<file path="config.mk">
export PLATFORM = ihp-sg13g2
export DESIGN_NAME = ps2_key_decoder_flat
export DESIGN_NICKNAME = d
export VERILOG_FILES = /design/src/rtl/ps2_key_decoder_if.sv /design/src/rtl/ps2_key_decoder.sv /design/src/flat_wrapper.sv
export SDC_FILE = /design/constraint.sdc
export NUM_CORES = 1
export LEC_CHECK = 0
export ABC_CLOCK_PERIOD_IN_PS = 1700
export BUFFER_PORTS_ARGS = -buffer_cell sg13g2_buf_2
export CAP_MARGIN = 30
export CORE_UTILIZATION = 60
export CTS_CLUSTER_DIAMETER = 30
export DETAILED_ROUTE_END_ITERATION = 10
export GPL_TIMING_DRIVEN = 0
export PLACE_DENSITY = 0.89
export RECOVER_POWER = 25
export SKIP_LAST_GASP = 1
export SYNTH_ARGS = -nofsm -noshare
export SYNTH_HDL_FRONTEND = slang
export SYNTH_SLANG_ARGS = --single-unit
</file>
<file path="constraint.sdc">
create_clock -name clk -period 1.7 [get_ports clk]
set_clock_uncertainty 0.05 [all_clocks]
set_input_delay 0.34 -clock clk [delete_from_list [all_inputs] [get_ports clk]]
set_output_delay 0.34 -clock clk [all_outputs]
set_load 0.1 [all_outputs]
</file>
<file path="src/rtl/ps2_key_decoder_if.sv">
`default_nettype none
`timescale 1ns/1ps
// ============================================================================
//  Module   : ps2_key_decoder_if
//  Brief    : Byte-strobe input and held-key output bundle of ps2_key_decoder.
//  Revision : 1.0 - initial release
// ============================================================================
interface ps2_key_decoder_if;
    logic [7:0] rx_data;
    logic       rx_valid;
    logic       rx_error;
    logic       key_space;
    logic       key_left;
    logic       key_right;
    logic       key_event;

    // master drives the received bytes, slave (the decoder) drives the keys
    modport master (
        output rx_data, rx_valid, rx_error,
        input  key_space, key_left, key_right, key_event
    );

    modport slave (
        input  rx_data, rx_valid, rx_error,
        output key_space, key_left, key_right, key_event
    );
endinterface
`default_nettype wire

</file>
<file path="src/rtl/ps2_key_decoder.sv">
`default_nettype none
`timescale 1ns/1ps
// ============================================================================
//  Module   : ps2_key_decoder
//  Brief    : PS/2 scan-code stream to held space/left/right key levels.
//  Revision : 1.0 - initial release
// ============================================================================
module ps2_key_decoder #(
    parameter int TIMEOUT_CYCLES = 40000,
    parameter int PAUSE_LEN      = 7
) (
    input  logic               clk,
    input  logic               rst,
    ps2_key_decoder_if.slave   bus
);

    localparam int c_TW = $clog2(TIMEOUT_CYCLES + 1);
    localparam int c_SW = $clog2(PAUSE_LEN + 1);

    localparam logic [c_TW-1:0] c_TMO_LAST  = c_TW'(TIMEOUT_CYCLES - 1);
    localparam logic [c_SW-1:0] c_SKIP_LOAD = c_SW'(PAUSE_LEN);

    localparam logic [2:0] c_S_IDLE    = 3'd0;
    localparam logic [2:0] c_S_EXT     = 3'd1;
    localparam logic [2:0] c_S_BRK     = 3'd2;
    localparam logic [2:0] c_S_EXT_BRK = 3'd3;
    localparam logic [2:0] c_S_SKIP    = 3'd4;

    localparam logic c_DIR_LEFT  = 1'b0;
    localparam logic c_DIR_RIGHT = 1'b1;

    localparam logic [7:0] c_B_EXT   = 8'hE0;
    localparam logic [7:0] c_B_BRK   = 8'hF0;
    localparam logic [7:0] c_B_PAUSE = 8'hE1;

    logic [2:0]      r_state;
    logic [c_TW-1:0] r_tmo;
    logic [c_SW-1:0] r_skip;
    logic            r_sp;
    logic            r_la;
    logic            r_lk;
    logic            r_ra;
    logic            r_rk;
    logic            r_last_dir;
    logic            r_key_space;
    logic            r_key_left;
    logic            r_key_right;
    logic            r_key_event;

    logic [2:0]      w_state_nxt;
    logic [c_TW-1:0] w_tmo_nxt;
    logic [c_SW-1:0] w_skip_nxt;
    logic            w_make;
    logic            w_brk;
    logic            w_ext;
    logic            w_prefix;
    logic            w_housekeeping;
    logic            w_sp_nxt;
    logic            w_la_nxt;
    logic            w_lk_nxt;
    logic            w_ra_nxt;
    logic            w_rk_nxt;
    logic            w_dir_nxt;
    logic            w_left_raw;
    logic            w_right_raw;
    logic            w_key_space_nxt;
    logic            w_key_left_nxt;
    logic            w_key_right_nxt;
    logic            w_change;

    assign w_prefix       = (bus.rx_data == c_B_EXT) || (bus.rx_data == c_B_BRK);
    assign w_housekeeping = bus.rx_data inside {8'hAA, 8'hFA, 8'hFE, 8'hEE, 8'h00, 8'hFF};

    // Sequence tracking; rx_error outranks a coincident byte
    always_comb begin
        w_state_nxt = r_state;
        w_tmo_nxt   = r_tmo;
        w_skip_nxt  = r_skip;
        w_make      = 1'b0;
        w_brk       = 1'b0;
        w_ext       = 1'b0;
        if (bus.rx_error) begin
            w_state_nxt = c_S_IDLE;
            w_tmo_nxt   = '0;
            w_skip_nxt  = '0;
        end else if (bus.rx_valid) begin
            w_tmo_nxt = '0;
            case (r_state)
                c_S_IDLE: begin
                    if (bus.rx_data == c_B_EXT) begin
                        w_state_nxt = c_S_EXT;
                    end else if (bus.rx_data == c_B_BRK) begin
                        w_state_nxt = c_S_BRK;
                    end else if (bus.rx_data == c_B_PAUSE) begin
                        w_state_nxt = c_S_SKIP;
                        w_skip_nxt  = c_SKIP_LOAD;
                    end else if (!w_housekeeping) begin
                        w_make = 1'b1;
                    end
                end
                c_S_EXT: begin
                    if (bus.rx_data == c_B_BRK) begin
                        w_state_nxt = c_S_EXT_BRK;
                    end else if (bus.rx_data != c_B_EXT) begin
                        w_state_nxt = c_S_IDLE;
                        w_make      = 1'b1;
                        w_ext       = 1'b1;
                    end
                end
                c_S_BRK: begin
                    w_state_nxt = c_S_IDLE;
                    w_brk       = !w_prefix;
                end
                c_S_EXT_BRK: begin
                    w_state_nxt = c_S_IDLE;
                    w_brk       = !w_prefix;
                    w_ext       = 1'b1;
                end
                c_S_SKIP: begin
                    if (r_skip <= c_SW'(1)) begin
                        w_state_nxt = c_S_IDLE;
                        w_skip_nxt  = '0;
                    end else begin
                        w_skip_nxt = r_skip - c_SW'(1);
                    end
                end
                default: w_state_nxt = c_S_IDLE;
            endcase
        end else if (r_state != c_S_IDLE) begin
            if (r_tmo >= c_TMO_LAST) begin
                w_state_nxt = c_S_IDLE;
                w_tmo_nxt   = '0;
                w_skip_nxt  = '0;
            end else begin
                w_tmo_nxt = r_tmo + c_TW'(1);
            end
        end else begin
            w_tmo_nxt = '0;
        end
    end

    always_comb begin
        w_sp_nxt  = r_sp;
        w_la_nxt  = r_la;
        w_lk_nxt  = r_lk;
        w_ra_nxt  = r_ra;
        w_rk_nxt  = r_rk;
        w_dir_nxt = r_last_dir;
        if (w_make) begin
            case ({w_ext, bus.rx_data})
                {1'b0, 8'h29}: w_sp_nxt = 1'b1;
                {1'b0, 8'h1C}: begin w_lk_nxt = 1'b1; w_dir_nxt = c_DIR_LEFT;  end
                {1'b0, 8'h23}: begin w_rk_nxt = 1'b1; w_dir_nxt = c_DIR_RIGHT; end
                {1'b1, 8'h6B}: begin w_la_nxt = 1'b1; w_dir_nxt = c_DIR_LEFT;  end
                {1'b1, 8'h74}: begin w_ra_nxt = 1'b1; w_dir_nxt = c_DIR_RIGHT; end
                default: ;
            endcase
        end else if (w_brk) begin
            case ({w_ext, bus.rx_data})
                {1'b0, 8'h29}: w_sp_nxt = 1'b0;
                {1'b0, 8'h1C}: w_lk_nxt = 1'b0;
                {1'b0, 8'h23}: w_rk_nxt = 1'b0;
                {1'b1, 8'h6B}: w_la_nxt = 1'b0;
                {1'b1, 8'h74}: w_ra_nxt = 1'b0;
                default: ;
            endcase
        end
    end

    // Outputs are derived from next-state raw levels so they land one cycle after the strobe
    assign w_left_raw      = w_la_nxt | w_lk_nxt;
    assign w_right_raw     = w_ra_nxt | w_rk_nxt;
    assign w_key_space_nxt = w_sp_nxt;
    assign w_key_left_nxt  = w_left_raw  & (!w_right_raw || (w_dir_nxt == c_DIR_LEFT));
    assign w_key_right_nxt = w_right_raw & (!w_left_raw  || (w_dir_nxt == c_DIR_RIGHT));
    assign w_change        = (w_key_space_nxt != r_key_space) ||
                             (w_key_left_nxt  != r_key_left)  ||
                             (w_key_right_nxt != r_key_right);

    always_ff @(posedge clk or negedge rst) begin
        if (!rst) begin
            r_state     <= c_S_IDLE;
            r_tmo       <= '0;
            r_skip      <= '0;
            r_sp        <= 1'b0;
            r_la        <= 1'b0;
            r_lk        <= 1'b0;
            r_ra        <= 1'b0;
            r_rk        <= 1'b0;
            r_last_dir  <= c_DIR_LEFT;
            r_key_space <= 1'b0;
            r_key_left  <= 1'b0;
            r_key_right <= 1'b0;
            r_key_event <= 1'b0;
        end else begin
            r_state     <= w_state_nxt;
            r_tmo       <= w_tmo_nxt;
            r_skip      <= w_skip_nxt;
            r_sp        <= w_sp_nxt;
            r_la        <= w_la_nxt;
            r_lk        <= w_lk_nxt;
            r_ra        <= w_ra_nxt;
            r_rk        <= w_rk_nxt;
            r_last_dir  <= w_dir_nxt;
            r_key_space <= w_key_space_nxt;
            r_key_left  <= w_key_left_nxt;
            r_key_right <= w_key_right_nxt;
            r_key_event <= w_change;
        end
    end

    assign bus.key_space = r_key_space;
    assign bus.key_left  = r_key_left;
    assign bus.key_right = r_key_right;
    assign bus.key_event = r_key_event;

endmodule
`default_nettype wire

</file>
<file path="src/flat_wrapper.sv">
// flat-port wrapper written by rule: the top's interface ports become plain ports
module ps2_key_decoder_flat 
#(
    parameter int TIMEOUT_CYCLES = 40000,
    parameter int PAUSE_LEN      = 7
)
  (clk, rst, bus_rx_data, bus_rx_valid, bus_rx_error, bus_key_space, bus_key_left, bus_key_right, bus_key_event);
  ps2_key_decoder_if bus_i ();
  input  logic clk;
  input  logic rst;
  input wire logic [$bits(bus_i.rx_data)-1:0] bus_rx_data;
  input wire logic [$bits(bus_i.rx_valid)-1:0] bus_rx_valid;
  input wire logic [$bits(bus_i.rx_error)-1:0] bus_rx_error;
  output wire logic [$bits(bus_i.key_space)-1:0] bus_key_space;
  output wire logic [$bits(bus_i.key_left)-1:0] bus_key_left;
  output wire logic [$bits(bus_i.key_right)-1:0] bus_key_right;
  output wire logic [$bits(bus_i.key_event)-1:0] bus_key_event;
  assign bus_i.rx_data = bus_rx_data;
  assign bus_i.rx_valid = bus_rx_valid;
  assign bus_i.rx_error = bus_rx_error;
  assign bus_key_space = bus_i.key_space;
  assign bus_key_left = bus_i.key_left;
  assign bus_key_right = bus_i.key_right;
  assign bus_key_event = bus_i.key_event;
  ps2_key_decoder #(.TIMEOUT_CYCLES(TIMEOUT_CYCLES), .PAUSE_LEN(PAUSE_LEN)) u_core (.clk(clk), .rst(rst), .bus(bus_i));
endmodule
</file>
==> out/results.env, run 1 <==
RUN_STATUS='completed'
MOST_INSTANTIATED_LIBRARY_CELL_AFTER_SYNTHESIS='sg13g2_nor2_1'
CLKSLEWWORSTSETUPHOLDPATHS_NS=0.04
FLOORPLAN.DIE_AREA_UM2=12200
TIMING.FINAL.HOLD_VIOLATIONS=0
FIN_WORST_HOLD_SLACK_NS=0.241
WORST-ENDPOINT-REQUIRED_NS=1.74
GRT.BUSIEST_LAYER='Metal2'
IO_PINS=16
TOTAL_COUNT_OF_MAX_TRANSITION_VIOLATIONS_IN_THE_FINAL_REPORT=0
DESIGN.FINAL.NETS=272
WORST_SKEW_LATE_LATENCY_NS=0.21
FLOORPLAN.CORE_AREA_UM2=5380
POST-ROUTE-DRC-COUNT=0
DRTANTENNAVIOLNETS=0
H_TREE_DEPTH=3
GLOBALROUTEOVERFLOWTOTAL=0
SYN2LAYOUT_AREA_GROWTH_PCT=9.95
SYNTH_AREA_LEADER_CELL='sg13g2_dfrbpq_1'
YOSYSUNIQUECELLTYPES=35
ROUTEDWLPERCELL_UM=22.4
DRV_FANOUT=0
MAX_CAP_VIOLATIONS=0
METAL4_USE_GR_PCT=0
POST_SYNTH_MAIN_AREA_CONTRIBUTORS='sg13g2_dfrbpq_1 (44%), sg13g2_nor2_1 (7.6%), sg13g2_o21ai_1 (5.8%)'
SYNTHESIS.NETS=237
INITIAL_CORE_UTIL_PCT=63.8
CLOCK_TREE.BUFFER_DEPTH=2
ANTENNA_VIOLATIONS_BEFORE_REPAIR=0
VDD_IR_DROP_MAX_mV=1.24
CLOCK_PERIOD_MINUS_WORST_SLACK_NS=1.58
FMAX_GHz=0.635
NUMBER_OF_TAP_CELLS_ADDED_AT_FLOORPLAN=0
GRT_PASS1_WL_UM=9770
YS_WARN_COUNT=1
POST-ROUTE-PERIOD-UTIL_PCT=92.7
DRIVE_GT1_SHARE_PCT=15.8
FIN_TOTAL_PWR_W=0.00150
GRT_USAGE_PCT=7.18
ROWS=19
SYNTH_TOP_FLOP_CELL='sg13g2_dfrbpq_1'
CTS_SINKS=31
PLACE.PORT_BUFFERS=14
FINISH.UTILIZATION_PCT=70.1
TRANSITION_TIME_OF_THE_TIGHTEST_SLEW_CHECK_PIN_NS=0.417
SYNTHTOPCELLSBYCOUNT='sg13g2_nor2_1 (36), sg13g2_dfrbpq_1 (31), sg13g2_o21ai_1 (22)'
MAPPEDNETLISTAREA_UM2=3430
TOTAL_LEAKAGE_POWER_nW=115
HOLDBUFCOUNTCTS=0
ROUTED_WL_UM=5800
CLOCK_TREE.ROOT_CELL='sg13g2_buf_4'
VIA_PER_INST=6.31
SETUP_VIOLATIONS=0
RSZ0062_AT_GRT='no'
CHIP_HEIGHT_UM=111
FFS_LATCHES_SYNTH=31
POST_SYNTH_INST_COUNT=225
PLACE_HPWL_UM=4500
GRT_START_MAX_NET_PINS=9
DRTITER0DRC=249
CTS-BUFFERS-INSERTED=9
SYNTH-SEQ-AREA-SHARE_PCT=44.3
CRIT_FANOUT=8
DETAILEDROUTE.FIRSTPASSITERATIONCOUNT=4
SETUP_TNS_NS=0
CRIT_ARRIVAL_NS=1.62
MEAN_POST_SYNTH_CELL_AREA_UM2=15.2
RELSLEWSLACK_PCT=83.4
VIAS=1634
GLOBAL_ROUTE.USAGE.METAL3_PCT=9.86
WORST_HOLD_PATH_TYPE='reg2reg'
GPL.FINAL_WEIGHTED_CONGESTION=0.519
ENDPOINT_KIND='flip-flop'
FILLERS=277
GRT_PASS1_VIAS=1660
DIODE_INSERTION_COUNT_FOR_ANTENNA_REPAIR=0
SYNTH.TOP_CELL.AREA_SHARE_PCT=44.3
CTS_TREE='done'
FP.DIEW_UM=111
CP-START-KIND='input port'
WORST-SETUP-PATH-TYPE='in2reg'
GLOBAL_ROUTE.USAGE.METAL2_PCT=20.3
POWER.DENSITY_nW_PER_UM2=398
## cell families (layout without fill, tap and decap cells)
group	Yosys count	count (layout)	share of synthesized area, %
buffers and inverters	13	47	3.65
AO/OA/AOI/OAI	35	35	9.89
multiplexers	1	1	0.529
flip-flops	31	31	44.3
AND/OR/NAND/NOR	130	130	35.3
XOR/XNOR	15	15	6.35
## final timing paths
check,end,start,cells past startpoint,slack [ns]
worst max-delay path,u_core.bus.key_event,bus_rx_valid,11,0.12
worst min-delay path,u_core.r_lk,u_core.r_lk,2,0.24
worst max register to register,u_core.bus.key_event,u_core.r_state[1],9,0.15
worst min register to register,u_core.r_lk,u_core.r_lk,2,0.24
max in group asynchronous,u_core.r_tmo[15],rst,5,0.43
min in group asynchronous,u_core.r_state[0],rst,2,0.48
## worst max-delay path: stages
cell            delay, ns
sg13g2_buf_2         0.08
sg13g2_nor2b_2       0.15
sg13g2_buf_8         0.10
sg13g2_buf_2         0.12
sg13g2_and3_1        0.17
sg13g2_nand4_1       0.14
sg13g2_a22oi_1       0.15
sg13g2_o21ai_1       0.08
sg13g2_and2_1        0.10
sg13g2_o21ai_1       0.11
sg13g2_o21ai_1       0.07
## metal layers
metal   share of wire [%]  wire length (um)
Metal2                 58              3340
Metal3                 38              2230
Metal4                4.0               234
Metal5                  0                 0
## cells in the final DEF, fill, tap and decap left out, drive strengths merged
master	n
nand3b	2
inv	8
or2	3
mux2	1
nand2	20
nor4	4
buf	39
nand3	15
a21oi	7
nor3	11
and4	4
dfrbpq	31
and3	6
a21o	2
o21ai	22
a221oi	2
a22oi	2
nor2b	4
and2	8
xor2	6
nor2	38
nand4	6
nand2b	9
xnor2	9
## final cells by class
cell class	instances	area (um^2)	area share [%]
multi-input cells	181	1790	47.5
clock buffers	9	131	3.46
clock inverters	1	5.44	0.144
inverters	7	39.9	1.06
flip-flops and latches	31	1520	40.3
plain buffers	6	85.3	2.26
repair buffers	24	200	5.29
## where the power goes
| part | switching (W) | internal (W) |
|---|---|---|
| Sequential | 0.0000110 | 0.00100 |
| Clock | 0.000160 | 0.000195 |
| Combinational | 0.0000876 | 0.0000444 |
| Total | 0.000259 | 0.00124 |
## repair_timing
action,in CTS,in global routing
setup buffers,0,1
gates resized for setup,0,2
endpoints found under the setup margin,0,1
## flip-flops by register name (all words and copies together) (netlist names)
register and count:
u_core.r_la 1, u_core.r_sp 1, u_core.r_tmo 16, u_core.r_state 3, u_core.r_ra 1, u_core.r_lk 1
u_core.r_last_dir 1, u_core.bus.key_left 1, u_core.bus.key_event 1, u_core.r_skip 3, u_core.bus.key_right 1, u_core.r_rk 1
## through the flow
stage | setup WS [ns] | cells | instance area (um^2)
6_report | 0.125 | 259 | 3770
5_1_grt | 0.0189 | 259 | 3770
4_1_cts | 0.0552 | 258 | 3760
3_5_place_dp | -0.152 | 248 | 3620
3_3_place_gp | 0.0227 | 239 | 3560
2_1_floorplan | 0.265 | 225 | 3430
Power figures use the tool's default switching activity.
==> run 2, diff against run 1 <==
--- a/config.mk
+++ b/config.mk
@@ -11,7 +11,6 @@
 export CORE_UTILIZATION = 60
 export CTS_CLUSTER_DIAMETER = 30
 export DETAILED_ROUTE_END_ITERATION = 10
-export GPL_TIMING_DRIVEN = 0
 export PLACE_DENSITY = 0.89
 export RECOVER_POWER = 25
 export SKIP_LAST_GASP = 1
==> out/results.env, run 2 (synthesized netlist as in run 1, its figures left out) <==
RUN_STATUS='completed'
RSZ0062_AT_GRT='no'
VIAS=1605
POWER_REPORT.INTERNAL_TOTAL_W=0.00124
DPL_CELL_AREA_UM2=3580
STORAGE_CELL_AREA_UM2=1520
FMAX_GHz=0.666
CLOCKPOWERSHARE_PCT=23.7
VDD_IR_DROP_MAX_mV=2.34
CLKSLEWWORSTSETUPHOLDPATHS_NS=0.04
FILLERS=282
SYN2LAYOUT_AREA_GROWTH_PCT=8.41
ANTENNA_VIOLATIONS_BEFORE_REPAIR=0
CRIT_PATH_MAX_INCR_DELAY_NS=0.24
CRIT_FANOUT=5
DESIGN.FINAL.NETS=269
FIN_TOTAL_PWR_W=0.00149
FINALINSTANCEAREA_UM2=3720
DIODE_INSERTION_COUNT_FOR_ANTENNA_REPAIR=0
GRT_PASS1_WL_UM=8820
RRSETUPSLACK_NS=0.20
CTS_SINKS=31
GLOBALROUTEOVERFLOWTOTAL=0
TIMING.FINAL.HOLD_VIOLATIONS=0
MULTI_INPUT_AREA_UM2=1790
GRT_START_MAX_NET_PINS=9
WORSTHOLDPATHCELLS=2
GRT_USAGE_PCT=6.33
WORST-ENDPOINT-REQUIRED_NS=1.74
VIA_PER_INST=6.27
NUMBER_OF_TAP_CELLS_ADDED_AT_FLOORPLAN=0
PWR-SHARE-SEQ_PCT=67.7
LARGEST_REGISTER='u_core.r_tmo'
TRANSITION_TIME_OF_THE_TIGHTEST_SLEW_CHECK_PIN_NS=0.441
SLOWEST_STAGE='sg13g2_dfrbpq_1'
RELSLEWSLACK_PCT=82.4
GPL.FINAL_WEIGHTED_CONGESTION=0.496
DRIVE_GT1_SHARE_PCT=14.5
TOTAL_COUNT_OF_MAX_TRANSITION_VIOLATIONS_IN_THE_FINAL_REPORT=0
CTS_TREE='done'
DPL_WORST_SLACK_NS=0.0379
COMB_POWER_SHARE_PCT=8.6
SWITCHINGPOWER_W=0.000255
CTS.REPAIR.RESIZED=0
GRT_PASS1_VIAS=1593
DRTANTENNAVIOLNETS=0
WORST-SETUP-PATH-TYPE='reg2reg'
DRTITER0DRC=71
CRITICAL_PATH_CELL_SEQUENCE='nor2b_1 > and3_1 > and4_1 > a21oi_1 > nor3_2 > inv_2 > a221oi_1 > o21ai_1'
ROUTED_WL_UM=5290
SETUP_TNS_NS=0
LAYOUT_SETUP_WS_NS=0.198
PLACE_HPWL_UM=4130
PLACE.PORT_BUFFERS=15
DETAILEDROUTE.FIRSTPASSITERATIONCOUNT=4
FINISH.UTILIZATION_PCT=69.1
CLOCK_TREE.BUFFER_DEPTH=2
WORST_HOLD_PATH_TYPE='reg2reg'
SWSHARE_PCT=17.1
ROUTEDWLPERCELL_UM=20.7
CLOCK_TREE.ROOT_CELL='sg13g2_buf_4'
SETUP_VIOLATIONS=0
POWER.DENSITY_nW_PER_UM2=402
H_TREE_DEPTH=3
INITIAL_CORE_UTIL_PCT=63.8
DRV_FANOUT=0
FLOORPLAN.DIE_AREA_UM2=12200
MAX_REG_FLOPS=16
TOTAL_LEAKAGE_POWER_nW=116
FINAL_CELL_MIX='sg13g2_nor2_1 (36), sg13g2_dfrbpq_1 (31), sg13g2_o21ai_1 (22)'
POST-ROUTE-DRC-COUNT=0
CP-START-KIND='flip-flop'
ROWS=19
WORSTREGTOREGCELLS=8
CLOCK_PERIOD_MINUS_WORST_SLACK_NS=1.50
ENDPOINT_KIND='flip-flop'
HOLDBUFCOUNTCTS=0
CTS-BUFFERS-INSERTED=9
IO_PINS=16
CTS_POST_SETUP_BUFFERS_INSERTED=0
LARGESTREGISTERS='u_core.r_tmo (16), u_core.r_skip (3), u_core.r_state (3)'
CRIT_ARRIVAL_NS=1.54
WORST_SKEW_LATE_LATENCY_NS=0.21
MOSTFREQUENTLAYOUTCELL='sg13g2_nor2_1'
CHIP_HEIGHT_UM=111
FP.DIEW_UM=111
FLOORPLAN.CORE_AREA_UM2=5380
MAX_CAP_VIOLATIONS=0
POST-ROUTE-PERIOD-UTIL_PCT=88.4
run 2: path summary, 6_finish.rpt:
kind,endpoint,start
worst max-delay path,u_core.bus.key_event,u_core.r_state[0]
worst min-delay path,u_core.r_tmo[15],u_core.r_tmo[15]
worst max register to register,u_core.bus.key_event,u_core.r_state[0]
worst min register to register,u_core.r_tmo[15],u_core.r_tmo[15]
max in group asynchronous,u_core.r_tmo[15],rst
min in group asynchronous,u_core.r_tmo[1],rst
run 2: layout make-up:
| class | instances | share of cell area [%] |
|---|---|---|
| inverter | 7 | 1.07 |
| multi-input combinational | 181 | 48.0 |
| sequential | 31 | 40.8 |
| timing repair buffer | 27 | 6.39 |
| clock inverter | 1 | 0.146 |
| clock buffer | 9 | 3.51 |
run 2: per-stage QoR:
stage          hold WS, ns  std cells
3_5_place_dp         0.232        246
4_1_cts              0.242        256
6_report             0.240        256
2_1_floorplan        0.212        225
5_1_grt              0.261        256
3_3_place_gp         0.231        246
run 2: worst max-delay path: cells and delay by family (launching register included):
kind                   cells  cell delay (ns)
DFF                        1             0.24
AOI/OAI and AO/OA          3             0.33
buffers and inverters      1             0.06
and+or+nand+nor            4             0.70
run 2: power groups by stage:
stage	Clock (W)	Sequential, W	Combinational, W
finish	0.000354	0.00101	0.000128
global route	0.000393	0.00101	0.000139
CTS	0.000362	0.00101	0.000128
detailed placement	0	0.00102	0.000127
global placement	0	0.00102	0.000125
floorplan	0	0.00104	0.0000633
run 2: routing by layer:
layer / wire length (um) / global-route usage, % / vias to the layer above
Metal2: 2930 / 16.6 / 701
Metal4: 172 / 0.236 / 0
Metal1: - / - / 865
Metal5: 0 / 0 / -
Metal3: 2190 / 9.45 / 39
==> run 3, diff against run 2 <==
--- a/config.mk
+++ b/config.mk
@@ -8,9 +8,11 @@
 export ABC_CLOCK_PERIOD_IN_PS = 1700
 export BUFFER_PORTS_ARGS = -buffer_cell sg13g2_buf_2
 export CAP_MARGIN = 30
+export CORE_MARGIN = 17
 export CORE_UTILIZATION = 60
 export CTS_CLUSTER_DIAMETER = 30
 export DETAILED_ROUTE_END_ITERATION = 10
+export GPL_ROUTABILITY_DRIVEN = 1
 export PLACE_DENSITY = 0.89
 export RECOVER_POWER = 25
 export SKIP_LAST_GASP = 1
==> out/results.env, run 3 (synthesized netlist as in run 1, its figures left out) <==
DRTITER0DRC=116
CLOCK_TREE.BUFFER_DEPTH=2
IO_PINS=16
VDD_IR_DROP_MAX_mV=2.08
CLOCK_TREE.ROOT_CELL='sg13g2_buf_4'
WORST_SKEW_LATE_LATENCY_NS=0.21
TOTAL_LEAKAGE_POWER_nW=120
DRIVE_GT1_SHARE_PCT=14.5
ROUTEDWLPERCELL_UM=20.8
GRT_USAGE_PCT=6.67
CRIT_ARRIVAL_NS=1.53
FINAL_CELL_MIX='sg13g2_nor2_1 (36), sg13g2_dfrbpq_1 (31), sg13g2_o21ai_1 (22)'
LARGESTREGISTERS='u_core.r_tmo (16), u_core.r_skip (3), u_core.r_state (3)'
GRT_START_MAX_NET_PINS=9
CLOCK_PERIOD_MINUS_WORST_SLACK_NS=1.48
ROWS=19
WORST-ENDPOINT-REQUIRED_NS=1.75
DRTANTENNAVIOLNETS=0
GRT_PASS1_WL_UM=9140
RELSLEWSLACK_PCT=83.2
FILLERS=267
INITIAL_CORE_UTIL_PCT=63.8
KIND_OF_CELL_ADDING_THE_MOST_DELAY_TO_THE_CRITICAL_PATH='simple AND/OR/NAND/NOR gates'
TOTAL_COUNT_OF_MAX_TRANSITION_VIOLATIONS_IN_THE_FINAL_REPORT=0
MAX_CAP_VIOLATIONS=0
RUN_STATUS='completed'
CRIT_PATH_MAX_INCR_DELAY_NS=0.23
PLACE_HPWL_UM=4200
CTS_POST_SETUP_BUFFERS_INSERTED=0
SYN2LAYOUT_AREA_GROWTH_PCT=8.41
DRV_FANOUT=0
POST-ROUTE-PERIOD-UTIL_PCT=87.1
SETUP_VIOLATIONS=0
DIODE_INSERTION_COUNT_FOR_ANTENNA_REPAIR=0
WORST-SETUP-PATH-TYPE='reg2reg'
GPL.FINAL_WEIGHTED_CONGESTION=0.498
FP.DIEW_UM=110
FLOORPLAN.CORE_AREA_UM2=5380
GRT_PASS1_VIAS=1644
FMAX_GHz=0.675
DPL_WORST_SLACK_NS=0.0384
TRANSITION_TIME_OF_THE_TIGHTEST_SLEW_CHECK_PIN_NS=0.421
CRIT_FANOUT=5
NUMBER_OF_TAP_CELLS_ADDED_AT_FLOORPLAN=0
HOLDBUFCOUNTCTS=0
CLKSLEWWORSTSETUPHOLDPATHS_NS=0.04
MOSTFREQUENTLAYOUTCELL='sg13g2_nor2_1'
POST-ROUTE-DRC-COUNT=0
PLACE.PORT_BUFFERS=15
ENDPOINT_KIND='flip-flop'
CTS-BUFFERS-INSERTED=9
VIAS=1604
CP-START-KIND='flip-flop'
H_TREE_DEPTH=3
CHIP_HEIGHT_UM=110
CTS_TREE='done'
DETAILEDROUTE.FIRSTPASSITERATIONCOUNT=4
WORST_HOLD_PATH_TYPE='reg2reg'
LAYOUT_SETUP_WS_NS=0.219
SLOWEST_STAGE='sg13g2_dfrbpq_1'
DESIGN.FINAL.NETS=269
FLOORPLAN.DIE_AREA_UM2=12000
ANTENNA_VIOLATIONS_BEFORE_REPAIR=0
VIA_PER_INST=6.27
GLOBALROUTEOVERFLOWTOTAL=0
CTS_SINKS=31
ROUTED_WL_UM=5320
POWER.DENSITY_nW_PER_UM2=403
CRITPATHBUFINV=1
SETUP_TNS_NS=0
TIMING.FINAL.HOLD_VIOLATIONS=0
RSZ0062_AT_GRT='no'
LARGEST_REGISTER='u_core.r_tmo'
MAX_REG_FLOPS=16
CTS.REPAIR.RESIZED=0
CRITICAL_PATH_CELL_SEQUENCE='nor2b_1 > and3_1 > and4_1 > a21oi_1 > nor3_2 > inv_2 > a221oi_1 > o21ai_1'
-- run 3: cell counts in the layout (fill, tap and decap cells not counted) --
Identical to the previous run, type by type.
-- run 3: path summary, 6_finish.rpt --
kind | from | end | slack, ns | cells after the start
worst max-delay path | u_core.r_state[0] | u_core.bus.key_event | 0.22 | 8
worst min-delay path | u_core.r_tmo[15] | u_core.r_tmo[15] | 0.24 | 2
worst max register to register | u_core.r_state[0] | u_core.bus.key_event | 0.22 | 8
worst min register to register | u_core.r_tmo[15] | u_core.r_tmo[15] | 0.24 | 2
max in group asynchronous | rst | u_core.r_tmo[15] | 0.94 | 2
min in group asynchronous | rst | u_core.r_tmo[1] | 0.36 | 1
-- run 3: where the power goes --
part           internal (W)  switching, W
logic             0.0000420     0.0000859
clock network      0.000195      0.000166
registers           0.00100     0.0000106
-- run 3: per-layer routing --
metal | wire length [um] | track usage (%) | up-vias
Metal5 | 0 | 0 | -
Metal1 | - | - | 863
Metal3 | 2150 | 9.24 | 43
Metal4 | 185 | 0 | 0
Metal2 | 2980 | 18.7 | 698
-- run 3: worst reg2reg max path: stages (launching register included) --
cell	delay (ns)
sg13g2_dfrbpq_1	0.23
sg13g2_nor2b_1	0.18
sg13g2_and3_1	0.17
sg13g2_and4_1	0.18
sg13g2_a21oi_1	0.10
sg13g2_nor3_2	0.17
sg13g2_inv_2	0.06
sg13g2_a221oi_1	0.13
sg13g2_o21ai_1	0.09
-- run 3: per-stage QoR --
| step | util, % | hold slack, ns | cells | cell area [um^2] | power [W] |
|---|---|---|---|---|---|
| final | 69.1 | 0.237 | 256 | 3720 | 0.00150 |
| after global placement | 66.6 | 0.230 | 246 | 3580 | 0.00115 |
| after floorplan | - | 0.212 | 225 | 3430 | 0.00110 |
| after CTS | 69.2 | 0.239 | 256 | 3720 | 0.00151 |
| after detailed placement | 66.6 | 0.229 | 246 | 3580 | 0.00115 |
| after global routing | 69.1 | 0.254 | 256 | 3720 | 0.00155 |
-- run 3: area by class of cell --
type	instances	area (um^2)	area share, %
Multi-Input combinational cell	181	1790	48.0
Timing Repair Buffer	27	238	6.39
Sequential cell	31	1520	40.8
Clock inverter	1	5.44	0.146
Inverter	7	39.9	1.07
Clock buffer	9	131	3.51
